## config.mk

```make
export PLATFORM = asap7
export DESIGN_NAME = sc_player_shiftregister
export DESIGN_NICKNAME = d
export VERILOG_FILES = /design/src/rtl/sc_player_shiftregister.sv
export SDC_FILE = /design/constraint.sdc
export NUM_CORES = 1
export LEC_CHECK = 0
export BUFFER_PORTS_ARGS = -buffer_cell BUFx2_ASAP7_75t_R
export CORE_ASPECT_RATIO = 0.9
export CORE_MARGIN = 0.75
export CORE_UTILIZATION = 53
export CORNER = TC
export DETAILED_ROUTE_END_ITERATION = 10
export HOLD_SLACK_MARGIN = 12.0
export PLACE_DENSITY = 0.79
export SLEW_MARGIN = 40
export SYNTH_ARGS = -nofsm -noshare
export SYNTH_HDL_FRONTEND = slang
export SYNTH_SLANG_ARGS = --single-unit
```

## constraint.sdc

```tcl
# times in ps, capacitances in fF
create_clock -name SC_PLAYERREG_CLOCK_50 -period 345 [get_ports SC_PLAYERREG_CLOCK_50]
set_input_delay 51.75 -clock SC_PLAYERREG_CLOCK_50 [delete_from_list [all_inputs] [get_ports SC_PLAYERREG_CLOCK_50]]
set_output_delay 51.75 -clock SC_PLAYERREG_CLOCK_50 [all_outputs]
set_load 1 [all_outputs]
```

## src/rtl/sc_player_shiftregister.sv

```systemverilog
// Player position register: one-hot position with clear/load/shift commands,
// active-low limit flags, a wrapping move counter and one-cycle status pulses.
module sc_player_shiftregister #(
  parameter int DATAWIDTH  = 8,
  parameter int INIT_BIT   = 3,
  parameter int COUNTWIDTH = 8
) (
  input  logic                  SC_PLAYERREG_CLOCK_50,
  input  logic                  SC_PLAYERREG_RESET_InHigh,
  input  logic                  SC_PLAYERREG_clear_InLow,
  input  logic [1:0]            SC_PLAYERREG_shiftselection_In,
  input  logic [DATAWIDTH-1:0]  SC_PLAYERREG_data_In,
  output logic [DATAWIDTH-1:0]  SC_PLAYERREG_data_Out,
  output logic                  SC_PLAYERREG_leftlimit_OutLow,
  output logic                  SC_PLAYERREG_rightlimit_OutLow,
  output logic [COUNTWIDTH-1:0] SC_PLAYERREG_movecount_Out,
  output logic                  SC_PLAYERREG_moved_Out,
  output logic                  SC_PLAYERREG_error_Out
);

  localparam logic [DATAWIDTH-1:0] INIT_VEC = DATAWIDTH'(1) << INIT_BIT;

  localparam logic [1:0] CMD_LOAD  = 2'b00;
  localparam logic [1:0] CMD_LEFT  = 2'b01;
  localparam logic [1:0] CMD_RIGHT = 2'b10;
  localparam logic [1:0] CMD_HOLD  = 2'b11;

  logic [DATAWIDTH-1:0]  data_q, data_d;
  logic [COUNTWIDTH-1:0] count_q, count_d;
  logic                  moved_q, moved_d;
  logic                  error_q, error_d;
  logic                  load_onehot;

  // A value is one-hot when it is non-zero and clearing its lowest set bit leaves zero.
  assign load_onehot = (SC_PLAYERREG_data_In != '0) &&
                       ((SC_PLAYERREG_data_In & (SC_PLAYERREG_data_In - 1'b1)) == '0);

  always_comb begin
    data_d  = data_q;
    count_d = count_q;
    moved_d = 1'b0;
    error_d = 1'b0;
    if (!SC_PLAYERREG_clear_InLow) begin
      data_d  = INIT_VEC;
      count_d = '0;
    end else begin
      case (SC_PLAYERREG_shiftselection_In)
        CMD_LEFT: begin
          if (!data_q[DATAWIDTH-1]) begin
            data_d  = data_q << 1;
            count_d = count_q + 1'b1;
            moved_d = 1'b1;
          end else begin
            error_d = 1'b1;
          end
        end
        CMD_RIGHT: begin
          if (!data_q[0]) begin
            data_d  = data_q >> 1;
            count_d = count_q + 1'b1;
            moved_d = 1'b1;
          end else begin
            error_d = 1'b1;
          end
        end
        CMD_LOAD: begin
          if (load_onehot) begin
            data_d = SC_PLAYERREG_data_In;
          end else begin
            error_d = 1'b1;
          end
        end
        CMD_HOLD: begin
        end
        default: begin
        end
      endcase
    end
  end

  always_ff @(posedge SC_PLAYERREG_CLOCK_50) begin
    if (SC_PLAYERREG_RESET_InHigh) begin
      data_q  <= INIT_VEC;
      count_q <= '0;
      moved_q <= 1'b0;
      error_q <= 1'b0;
    end else begin
      data_q  <= data_d;
      count_q <= count_d;
      moved_q <= moved_d;
      error_q <= error_d;
    end
  end

  // Limit flags come straight off the position register so the FSM sees them without delay.
  assign SC_PLAYERREG_data_Out          = data_q;
  assign SC_PLAYERREG_leftlimit_OutLow  = ~data_q[DATAWIDTH-1];
  assign SC_PLAYERREG_rightlimit_OutLow = ~data_q[0];
  assign SC_PLAYERREG_movecount_Out     = count_q;
  assign SC_PLAYERREG_moved_Out         = moved_q;
  assign SC_PLAYERREG_error_Out         = error_q;

endmodule

```

======== Word-level counts from Yosys, hierarchy flattened ========
Index checks and enable logic that the tools add are counted.
word-level totals
  bits in registers ....................... 18
  logic and storage cells ................. 42
  output and inout bits ................... 20
  input bits .............................. 13
cells by class
  bitwise gates (word level) .............. 4
  add/subtract/negate cells ............... 2
  muxes and demuxes ....................... 14
  eq/ne operators ......................... 5
  reduce and logical (&&, ||, !) cells .... 11
operators with widths
  cell                 count
  $mux 8               5
  $pmux 8 s3           1
  $pmux 8 s2           1
  $reduce_and 3->1     3
  $add 8x1->8 const B  1
  $and 8x8->8          1
  $logic_not 8->1      1
  $reduce_bool 8->1    1
  $sub 8x1->8 const B  1
  $ne 2x2->1 const B   3
  $mux 1               5
  $reduce_and 4->1     1
  $not 1->1            3
  $pmux 1 s3           1
  $reduce_bool 3->1    1
  $eq 2x1->1 const B   1
  $eq 2x2->1 const B   1
  $logic_not 2->1      1
  $pmux 1 s2           1
  $reduce_bool 2->1    1
  $reduce_or 2->1      1
  $logic_and 1x1->1    1

======== Depth between registers and ports, before layout ========
Gate-level depths: netlist of the first run.
  word-level depth ........................ 6
  depth in mapped cells ................... 6
  gate-level depth less buffers ........... 6

======== Least setup slack after synthesis of the first run ========
Ideal clock, no wire load.
  kind .................................... register to register
  start point ............................. register data_q[7] (netlist: SC_PLAYERREG_data_Out[7])
  end point ............................... register count_q[7] (netlist: SC_PLAYERREG_movecount_Out[7])
  stages on the path, launching flop included .. 7
  data required time ...................... 330.1 ps
  data arrival time ....................... 265.9 ps
  slack ................................... 64.2 ps
  buffers on the path ..................... 0
  setup time .............................. 14.9 ps
  path through ............................ DFFHQNx1 > NAND2x2 > OA22x2 > OR5x1 > OR3x1 > XNOR2x1 > AND2x4
between the ends
  longest elaborated chain between the ends .. 2
RTL lines
  element                     RTL line  text
  from (decl)                 28        logic [DATAWIDTH-1:0] data_q, data_d;
  from (signal assigned)      88        data_q <= data_d;
  $ne 2x2->1 (no line)        n/a
  $reduce_and 3->1 (no line)  n/a
  to (signal assigned)        89        count_q <= count_d;
  to (decl)                   29        logic [COUNTWIDTH-1:0] count_q, count_d;
Every way passes these cells.
A chain may end at the register's enable or synchronous reset.

======== Final worst setup path of the first run ========
Same ends and word-level chain as after synthesis.

==> metrics.csv, run 1 <==
stage,metric,value,unit
die,Die X,7.42,um
synth,Synthesized Nets,152,
sta,post-layout min period,299,ps
global_route,pin count of the biggest net entering global routing,15,
cts,Root Driver,BUFx2,
global_route,Total GRT Usage,7.88,%
worst_setup_path,CP startpoint kind,register,
die,IO Pins,33,
pwr,Switch Pwr,36.1,uW
placement,Port Buffers,32,
cells_and_area,Ant. Diodes,0,
cells_and_area,share of layout cells above drive strength 1,41.8,%
pwr,switching portion of total power,28.2,%
cts,H-tree Lvls,1,
worst_setup_path,required time of the critical path,380,ps
placement,placed standard-cell area,19.7,um2
sta,max-slew violations,0,
synth,Seq cells post-synth,18,
cts,CTS tree,done,
synth,Synth Instances,139,
route,via/cell ratio,6.45,
synth,largest area contributor in the netlist,DFFHQNx1,
global_route,global-route wire length before repair,511,um
sta,final setup violation count,0,
cts,post-CTS sizing,0,
worst_setup_path,slowest cell delay on critical path,80,ps
synth,top post-synthesis cells by area,"DFFHQNx1 (31%), INVx1 (7.8%), AND3x1 (6.8%)",
synth,Mean Syn Cell Area,0.120,um2
route,highest metal used,M5,
synth,top-area cell type share of the netlist area,31.4,%
sta,unrepaired setup endpoints after global routing,false,
cts,"CTS clk-pin slew, worst paths",33,ps
synth,largest family of logic cells by synthesized area,simple AND/OR/NAND/NOR gates,
cts,Post-CTS Setup Inserts,0,
route,1st-iter DRT viols,24,
cells_and_area,area grow syn2layout,19.9,%
cells_and_area,final instance area,20.1,um2
route,drt pass-1 iters,2,
sta,Fmax,3350,MHz
cells_and_area,fin util,66.4,%
synth,"Seq/Total Area, Yosys",31.4,%
cts,Max clock buf depth,2,
pwr,Seq pwr share,51.3,%
global_route,vias in the first global route,1241,
pwr,clock power share,26.3,%
pwr,Int Power,92.1,uW
min_path,type of the most critical hold path,input pin to register,
synth,YS warnings,1,
die,starting density of the core,55.4,%
synth,commonest cells in the synthesized netlist,"INVx1 (30), DFFHQNx1 (18), AND3x1 (13)",
route,WL M3,133,um
sta,max_slew headroom,81.0,%
worst_setup_path,CP max-delay cell,DFFHQNx1,
route,drc violations,0,
pwr,worst vdd ir,0.00449,V
synth,post-synth cell types,30,
route,remaining antenna violation count,0,
synth,xor/xnor share of the synthesized area,4.88,%
cts,hold buffers post-CTS,0,
worst_setup_path,CP Class,register to register,
route,Post-Route WL,301,um
cells_and_area,Fillers,165,
worst_setup_path,CP arrival,333,ps
cts,CTS Sinks,18,
route,M4 WL,34,um
synth,adder-cell share of the synthesized area,0.784,%
pwr,power per cell area,6390,nW/um2
synth,post-synthesis cell area,16.7,um2
placement,hpwl dp,245,um
sta,final hold vios,0,
outcome,outcome,"complete, no violations",
pwr,combinational power share,22.5,%
pwr,leakage,0.0175,uW
die,row count,19,
synth,simple logic cell fraction of the synthesized area,26.7,%
sta,slew of the pin with the lowest slew margin,60.9,ps
worst_setup_path,worst-path maximum fanout,8,
global_route,"Remaining Overflow, GRT",0,
sta,hold slack final,38.8,ps
route,DR WL/cell,1.45,um
worst_setup_path,"Critical Path, Cell by Cell",NAND2x2 -> OA22x2 -> OR5x1 -> OR3x1 -> XNOR2x1 -> AND2x4,
cts,Worst-Skew Late Latency,45,ps
pwr,Total Power,128,uW
route,M2 WL,124,um
die,Die Area,50.7,um2
synth,"Async S/R FF share, synth",0,%
route,routed vias,1342,
die,Core Box Area,30.2,um2
sta,final worst-path cycle share,86.5,%
die,Die H,6.83,um
synth,predominant post-synthesis flop cell,DFFHQNx1,
cts,CTS buffer count,3,
cells_and_area,Final Net Count,184,
sta,TNS Setup,0,ps
synth,compound-gate portion of the synthesized area,25.8,%
synth,most common cell in the synthesized netlist,INVx1,
worst_setup_path,Reg2Reg Setup Slack,46,ps
run,Max Cap Viol,0,
worst_setup_path,Crit. End Element,register,
sta,setup clock skew after layout,4.12,ps
placement,Final Wtd Congestion,0.493,
-- cell families (layout without fill, tap and decap cells) --
logic type	after synthesis	count (layout)
buffers and inverters	35	66
AND/OR/NAND/NOR	47	47
adder cells (fa/ha/maj)	1	1
XOR/XNOR	5	5
AO/OA/AOI/OAI	33	33
flip-flops	18	18
-- worst paths after layout --
kind | start | end | cells after the start
setup / recovery | SC_PLAYERREG_data_Out[7] | SC_PLAYERREG_movecount_Out[7] | 6
hold / removal | SC_PLAYERREG_clear_InLow | SC_PLAYERREG_data_Out[3] | 3
setup reg to reg | SC_PLAYERREG_data_Out[7] | SC_PLAYERREG_movecount_Out[7] | 6
hold reg to reg | SC_PLAYERREG_data_Out[4] | SC_PLAYERREG_data_Out[4] | 1
-- stage by stage --
step | instances | worst slack, ps
3_5_place_dp | 204 | 35.6
2_1_floorplan | 139 | 64.2
5_1_grt | 208 | 38.6
6_report | 208 | 46.5
4_1_cts | 208 | 48.4
3_3_place_gp | 204 | 39.3
-- power groups by stage --
stage               combinational (uW)  sequential, uW  clock [uW]
detailed placement                28.8            68.4           0
finish                            28.8            65.7        33.7
global placement                  28.4            68.4           0
CTS                               28.8            65.7        34.0
global route                      30.4            65.9        35.7
floorplan                         22.5            68.1           0
-- placed cells by master, fill, tap and decap left out, drive strengths merged --
cell type   n
AND2        6
AND3       13
AND4        3
AO21        2
AOI21       3
AOI211      4
BUF        36
DFFHQN     18
INV        30
MAJ         1
NAND2       6
NOR2        1
NOR3        1
OA21        6
OA211       5
OA22        3
OA222       4
OAI21       4
OAI22       2
OR2         4
OR3        10
OR4         2
OR5         1
XNOR2       4
XOR2        1
-- per-layer routing --
layer | global-route usage [%] | vias to the layer above
M1 | - | 539
M3 | 15.0 | 90
M7 | 0 | -
M4 | 2.89 | 19
M6 | 0 | 0
M5 | 2.22 | 0
M2 | 18.3 | 694
-- state kept, by name (all words and copies together) (netlist names) --
name / cells
SC_PLAYERREG_moved_Out: 1
SC_PLAYERREG_movecount_Out: 8
SC_PLAYERREG_data_Out: 8
SC_PLAYERREG_error_Out: 1
-- cell type report --
class	count	area, um2	area share (%)
repair buffers	32	2.33	11.6
well taps	38	1.11	5.52
inverters	30	1.31	6.54
flip-flops and latches	18	5.25	26.2
clock buffers	4	0.335	1.67
multi-input cells	86	9.72	48.5
-- critical path, delay by kind of cell (launching register included) --
family          cells  cell delay [ps]
simple gates        4              148
compound gates      1               41
flops               1               80
xor+xnor            1               16
Power figures use the tool's default switching activity.
==> run 2: changes to the inputs <==
CORE_UTILIZATION = 57   (was 53)
PLACE_DENSITY = 0.84   (was 0.79)
clock period = 350 ps   (was 345 ps; I/O delays follow)
==> run 2 against run 1 <==
Against the previous run:
- combinational power hardly changed
- routed wire length is 4.3% higher
- global-route usage is 0.99 points higher
- highest routed layer unchanged
- clock skew is 0.84 ps higher
- non-clock buffer count stayed put
- die area is 5.5% lower
- worst setup slack better by 6.6 ps
- first-iteration DRC count is 13% lower
- fmax is 0.55% higher
- core utilization is 6.2 points higher
- final cell count is 0.96% lower
==> metrics.csv, run 2 (synthesis results as in run 1) <==
stage,metric,value,unit,change
outcome,outcome,"complete, no violations",,
cells_and_area,share of layout cells above drive strength 1,41.8,%,unchanged
sta,max-slew violations,0,,unchanged
pwr,combinational power share,22.5,%,about the same
pwr,clock power share,26.5,%,+0.2 points
die,Die H,6.64,um,-2.8%
die,Die Area,47.9,um2,-5.5%
route,drt pass-1 iters,2,,unchanged
sta,final setup violation count,0,,unchanged
worst_setup_path,CP Class,register to register,,
die,IO Pins,33,,unchanged
route,1st-iter DRT viols,21,,-13%
route,via/cell ratio,6.63,,+2.8%
cts,CTS tree,done,,
global_route,vias in the first global route,1309,,+5.5%
sta,Fmax,3370,MHz,+0.55%
worst_setup_path,worst-path maximum fanout,8,,unchanged
sta,final worst-path cycle share,84.8,%,-1.7 points
pwr,leakage,0.0175,uW,unchanged
cells_and_area,Final Net Count,184,,unchanged
pwr,switching portion of total power,28.5,%,+0.39 points
sta,post-layout min period,297,ps,-1.64 ps
pwr,Int Power,90.8,uW,-1.4%
global_route,global-route wire length before repair,540,um,+5.7%
route,remaining antenna violation count,0,,unchanged
die,starting density of the core,60.7,%,+5.3 points
sta,max_slew headroom,80.8,%,-0.22 points
cts,"CTS clk-pin slew, worst paths",34,ps,about the same
min_path,type of the most critical hold path,input pin to register,,
cts,hold buffers post-CTS,0,,unchanged
cells_and_area,Ant. Diodes,0,,unchanged
placement,Port Buffers,32,,unchanged
die,row count,18,,-1
cts,H-tree Lvls,1,,unchanged
run,Max Cap Viol,0,,unchanged
pwr,Total Power,127,uW,-0.89%
route,Post-Route WL,314,um,+4.3%
placement,Final Wtd Congestion,0.498,,+0.83%
route,drc violations,0,,unchanged
pwr,power per cell area,6350,nW/um2,-0.60%
worst_setup_path,CP arrival,335,ps,about the same
cts,CTS Sinks,18,,unchanged
worst_setup_path,required time of the critical path,388,ps,+8 ps
sta,slew of the pin with the lowest slew margin,61.6,ps,+0.695 ps
sta,unrepaired setup endpoints after global routing,false,,
pwr,worst vdd ir,0.00313,V,-30%
placement,hpwl dp,249,um,+1.4%
cells_and_area,fin util,72.6,%,+6.2 points
sta,setup clock skew after layout,4.96,ps,+0.845 ps
cts,Worst-Skew Late Latency,47,ps,about the same
die,Die X,7.21,um,-2.8%
cts,Root Driver,BUFx2,,
cts,Max clock buf depth,2,,unchanged
pwr,Seq pwr share,51.0,%,-0.3 points
sta,hold slack final,35.9,ps,-2.90 ps
worst_setup_path,Crit. End Element,register,,
sta,final hold vios,0,,unchanged
worst_setup_path,CP startpoint kind,register,,
global_route,"Remaining Overflow, GRT",0,,unchanged
cts,post-CTS sizing,0,,unchanged
global_route,Total GRT Usage,8.87,%,+0.99 points
placement,pre-CTS setup slack,36.8,ps,+1.24 ps
cts,CTS buffer count,3,,unchanged
sta,TNS Setup,0,ps,unchanged
global_route,pin count of the biggest net entering global routing,15,,unchanged
cts,Post-CTS Setup Inserts,0,,unchanged
pwr,Switch Pwr,36.3,uW,+0.48%
cells_and_area,area grow syn2layout,19.5,%,
route,routed vias,1366,,+1.8%
cells_and_area,"commonest non-fill, non-tap cell in the layout",BUFx2,,
die,Core Box Area,27.6,um2,-8.7%
sta,final setup margin,53.1,ps,+6.64 ps
cells_and_area,"commonest cells after routing, fill and taps aside","BUFx2 (35), INVx1 (30), DFFHQNx1 (18)",,
route,DR WL/cell,1.52,um,+5.3%
run 2: final cells by class:
type | count | area, um2
clock buffer | 4 | 0.335
multi-input combinational | 86 | 9.72
fill | 148 | 7.55
timing repair buffer | 32 | 2.33
inverter | 30 | 1.31
sequential | 18 | 5.25
tap | 36 | 1.05
run 2: path summary, 6_finish.rpt:
check                                                  startpoint                            end  slack [ps]  cells past startpoint
worst min register to register           SC_PLAYERREG_data_Out[4]       SC_PLAYERREG_data_Out[4]          66                      1
worst max register to register           SC_PLAYERREG_data_Out[7]  SC_PLAYERREG_movecount_Out[7]          53                      6
worst max-delay path                     SC_PLAYERREG_data_Out[7]  SC_PLAYERREG_movecount_Out[7]          53                      6
worst min-delay path            SC_PLAYERREG_shiftselection_In[1]         SC_PLAYERREG_moved_Out          36                      2
run 2: routing by layer:
| metal | global-route usage (%) | up-vias | routed length, um |
|---|---|---|---|
| M5 | 3.19 | 0 | 10 |
| M3 | 16.6 | 109 | 148 |
| M6 | 0 | 0 | 0 |
| M4 | 2.96 | 23 | 38 |
| M1 | - | 539 | - |
| M7 | 0 | - | 0 |
| M2 | 20.8 | 695 | 115 |
run 2: power groups by stage:
stage / Clock (uW) / Combinational [uW] / Sequential, uW
after CTS: 33.8 / 28.5 / 64.7
after global placement: 0 / 28.2 / 67.4
after floorplan: 0 / 22.1 / 67.1
after detailed placement: 0 / 28.4 / 67.4
after global routing: 35.8 / 30.1 / 64.9
final: 33.7 / 28.6 / 64.8
run 2: critical path, cell delays in order, from the launching register on:
cell and delay (ps):
DFFHQNx1 80, NAND2x2 26, OA22x2 42, OR5x1 62
OR3x1 41, XNOR2x1 16, AND2x4 20
run 2: stage by stage:
stage / instance area [um2] / std cells
2_1_floorplan: 16.7 / 139
3_3_place_gp: 19.7 / 202
4_1_cts: 20.0 / 206
5_1_grt: 20.0 / 206
6_report: 20.0 / 206
3_5_place_dp: 19.7 / 202
==> run 3: changes to the inputs <==
CORE_UTILIZATION = 48   (was 57)
PLACE_DENSITY = 0.76   (was 0.84)
clock period = 270 ps   (was 350 ps; I/O delays follow)
==> run 3 against run 2 <==
Against the previous run:
- non-clock buffer count is 13 higher
- die area is 15% higher
- clock skew is 0.46 ps lower
- sequential power is 29% higher
- sequential cell count stayed put
- routed wire length is 7.3% higher
- critical path type unchanged
- critical endpoint unchanged
- largest cell class unchanged
- highest routed layer unchanged
==> metrics.csv, run 3 (synthesis results as in run 1) <==
stage,metric,value,unit,change
placement,pre-CTS setup slack,0.365,ps,-36.4 ps
worst_setup_path,CP startpoint kind,register,,
route,1st-iter DRT viols,25,,+19%
route,WL M3,171,um,+16%
cells_and_area,"commonest cells after routing, fill and taps aside","BUFx2 (35), INVx1 (30), DFFHQNx1 (17)",,
worst_setup_path,required time of the critical path,309,ps,-79 ps
pwr,leakage,0.0196,uW,+12%
pwr,power per cell area,7920,nW/um2,+25%
die,starting density of the core,49.9,%,-11 points
cells_and_area,"commonest non-fill, non-tap cell in the layout",BUFx2,,
cts,Max clock buf depth,2,,unchanged
cts,Worst-Skew Late Latency,46,ps,about the same
die,Die H,7.10,um,+6.9%
global_route,vias in the first global route,1397,,+6.7%
cells_and_area,share of layout cells above drive strength 1,46.4,%,+4.7 points
sta,post-layout min period,253,ps,-44.0 ps
run,Max Cap Viol,0,,unchanged
route,via/cell ratio,6.17,,-6.9%
sta,max_slew headroom,82.4,%,+1.6 points
worst_setup_path,Reg2Reg Setup Slack,17,ps,-36 ps
worst_setup_path,CP Class,register to register,,
cells_and_area,area grow syn2layout,28.1,%,
cts,CTS buffer count,3,,unchanged
cts,H-tree Lvls,1,,unchanged
placement,hpwl dp,281,um,+13%
route,routed vias,1377,,+0.81%
sta,Fmax,3950,MHz,+17%
global_route,pin count of the biggest net entering global routing,15,,unchanged
min_path,type of the most critical hold path,input pin to register,,
route,M4 WL,35,um,-7.9%
die,Core Box Area,33.5,um2,+22%
placement,DP Cell Count,219,,+8.4%
placement,Final Wtd Congestion,0.483,,-2.9%
global_route,global-route wire length before repair,571,um,+5.7%
sta,slew of the pin with the lowest slew margin,56.3,ps,-5.27 ps
cts,post-CTS sizing,0,,unchanged
cts,Root Driver,BUFx2,,
cells_and_area,Ant. Diodes,0,,unchanged
cells_and_area,Final Non-Filler Cells,223,,+8.3%
route,remaining antenna violation count,0,,unchanged
sta,final setup margin,17.1,ps,-36.0 ps
sta,setup clock skew after layout,4.50,ps,-0.457 ps
pwr,Total Power,170,uW,+34%
cts,CTS tree,done,,
worst_setup_path,Crit. End Element,register,,
route,drt pass-1 iters,2,,unchanged
cells_and_area,FF+latch area,5.26,um2,+0.28%
route,Post-Route WL,337,um,+7.3%
die,Die X,7.72,um,+7.1%
pwr,worst vdd ir,0.00219,V,-30%
global_route,Total GRT Usage,8.21,%,-0.66 points
cts,"CTS clk-pin slew, worst paths",34,ps,about the same
die,Die Area,54.9,um2,+15%
cts,hold buffers post-CTS,0,,unchanged
cells_and_area,Multi-input gate area,9.72,um2,unchanged
cts,CTS Sinks,18,,unchanged
sta,final setup violation count,0,,unchanged
route,M2 WL,113,um,-1.7%
placement,Port Buffers,32,,unchanged
sta,final hold vios,0,,unchanged
route,highest metal used,M5,,
sta,final worst-path cycle share,93.7,%,+8.8 points
die,IO Pins,33,,unchanged
sta,TNS Setup,0,ps,unchanged
cells_and_area,Fillers,194,,+31%
route,DR WL/cell,1.51,um,-0.86%
outcome,outcome,"complete, no violations",,
die,row count,20,,+2
cells_and_area,Final Net Count,197,,+7.1%
sta,unrepaired setup endpoints after global routing,false,,
worst_setup_path,CP arrival,292,ps,-43 ps
worst_setup_path,worst-path maximum fanout,4,,-4
cts,Post-CTS Setup Inserts,0,,unchanged
route,drc violations,0,,unchanged
global_route,"Remaining Overflow, GRT",0,,unchanged
sta,max-slew violations,0,,unchanged
[run 3: layout make-up]
class                   instances  area share, %
flip-flops and latches         18           24.5
inverters                      30           6.12
multi-input cells              86           45.3
well taps                      40           5.44
repair buffers                 45           17.0
clock buffers                   4           1.56
[run 3: critical path: stages (launching register included)]
cell and delay [ps]:
DFFHQNx2 68, NAND2x2 11, OA22x2 28, OR5x1 60
OR3x1 41, XNOR2x1 16, AND2x4 20
[run 3: final timing paths]
check / start / end / cells past startpoint
min reg2reg: SC_PLAYERREG_data_Out[4] / SC_PLAYERREG_data_Out[4] / 1
min: SC_PLAYERREG_clear_InLow / SC_PLAYERREG_data_Out[5] / 3
max reg2reg: SC_PLAYERREG_data_Out[7] / SC_PLAYERREG_movecount_Out[7] / 6
max: SC_PLAYERREG_data_Out[7] / SC_PLAYERREG_movecount_Out[7] / 6
[run 3: report_power, final]
group / switching (uW) / internal (uW) / leakage (uW)
registers: 2.38 / 81.4 / 0.00402
logic: 20.3 / 22.3 / 0.0153
clock network: 25.2 / 18.2 / 0.000341
total: 47.9 / 122 / 0.0196
[run 3: per-stage QoR]
step,cell area (um2),hold WS (ps),utilization [%]
detailed placement,21.1,65.8,63.0
finish,21.4,25.5,64.0
global route,21.4,25.3,64.0
CTS,21.4,26.3,64.0
floorplan,16.8,57.5,-
global placement,21.1,66.2,63.0
[run 3: metal layers]
layer | GRT usage (%) | up-vias
M7 | 0 | -
M6 | 0 | 0
M5 | 3.20 | 0
M4 | 2.87 | 24
M3 | 16.7 | 70
M2 | 17.3 | 718
M1 | - | 565
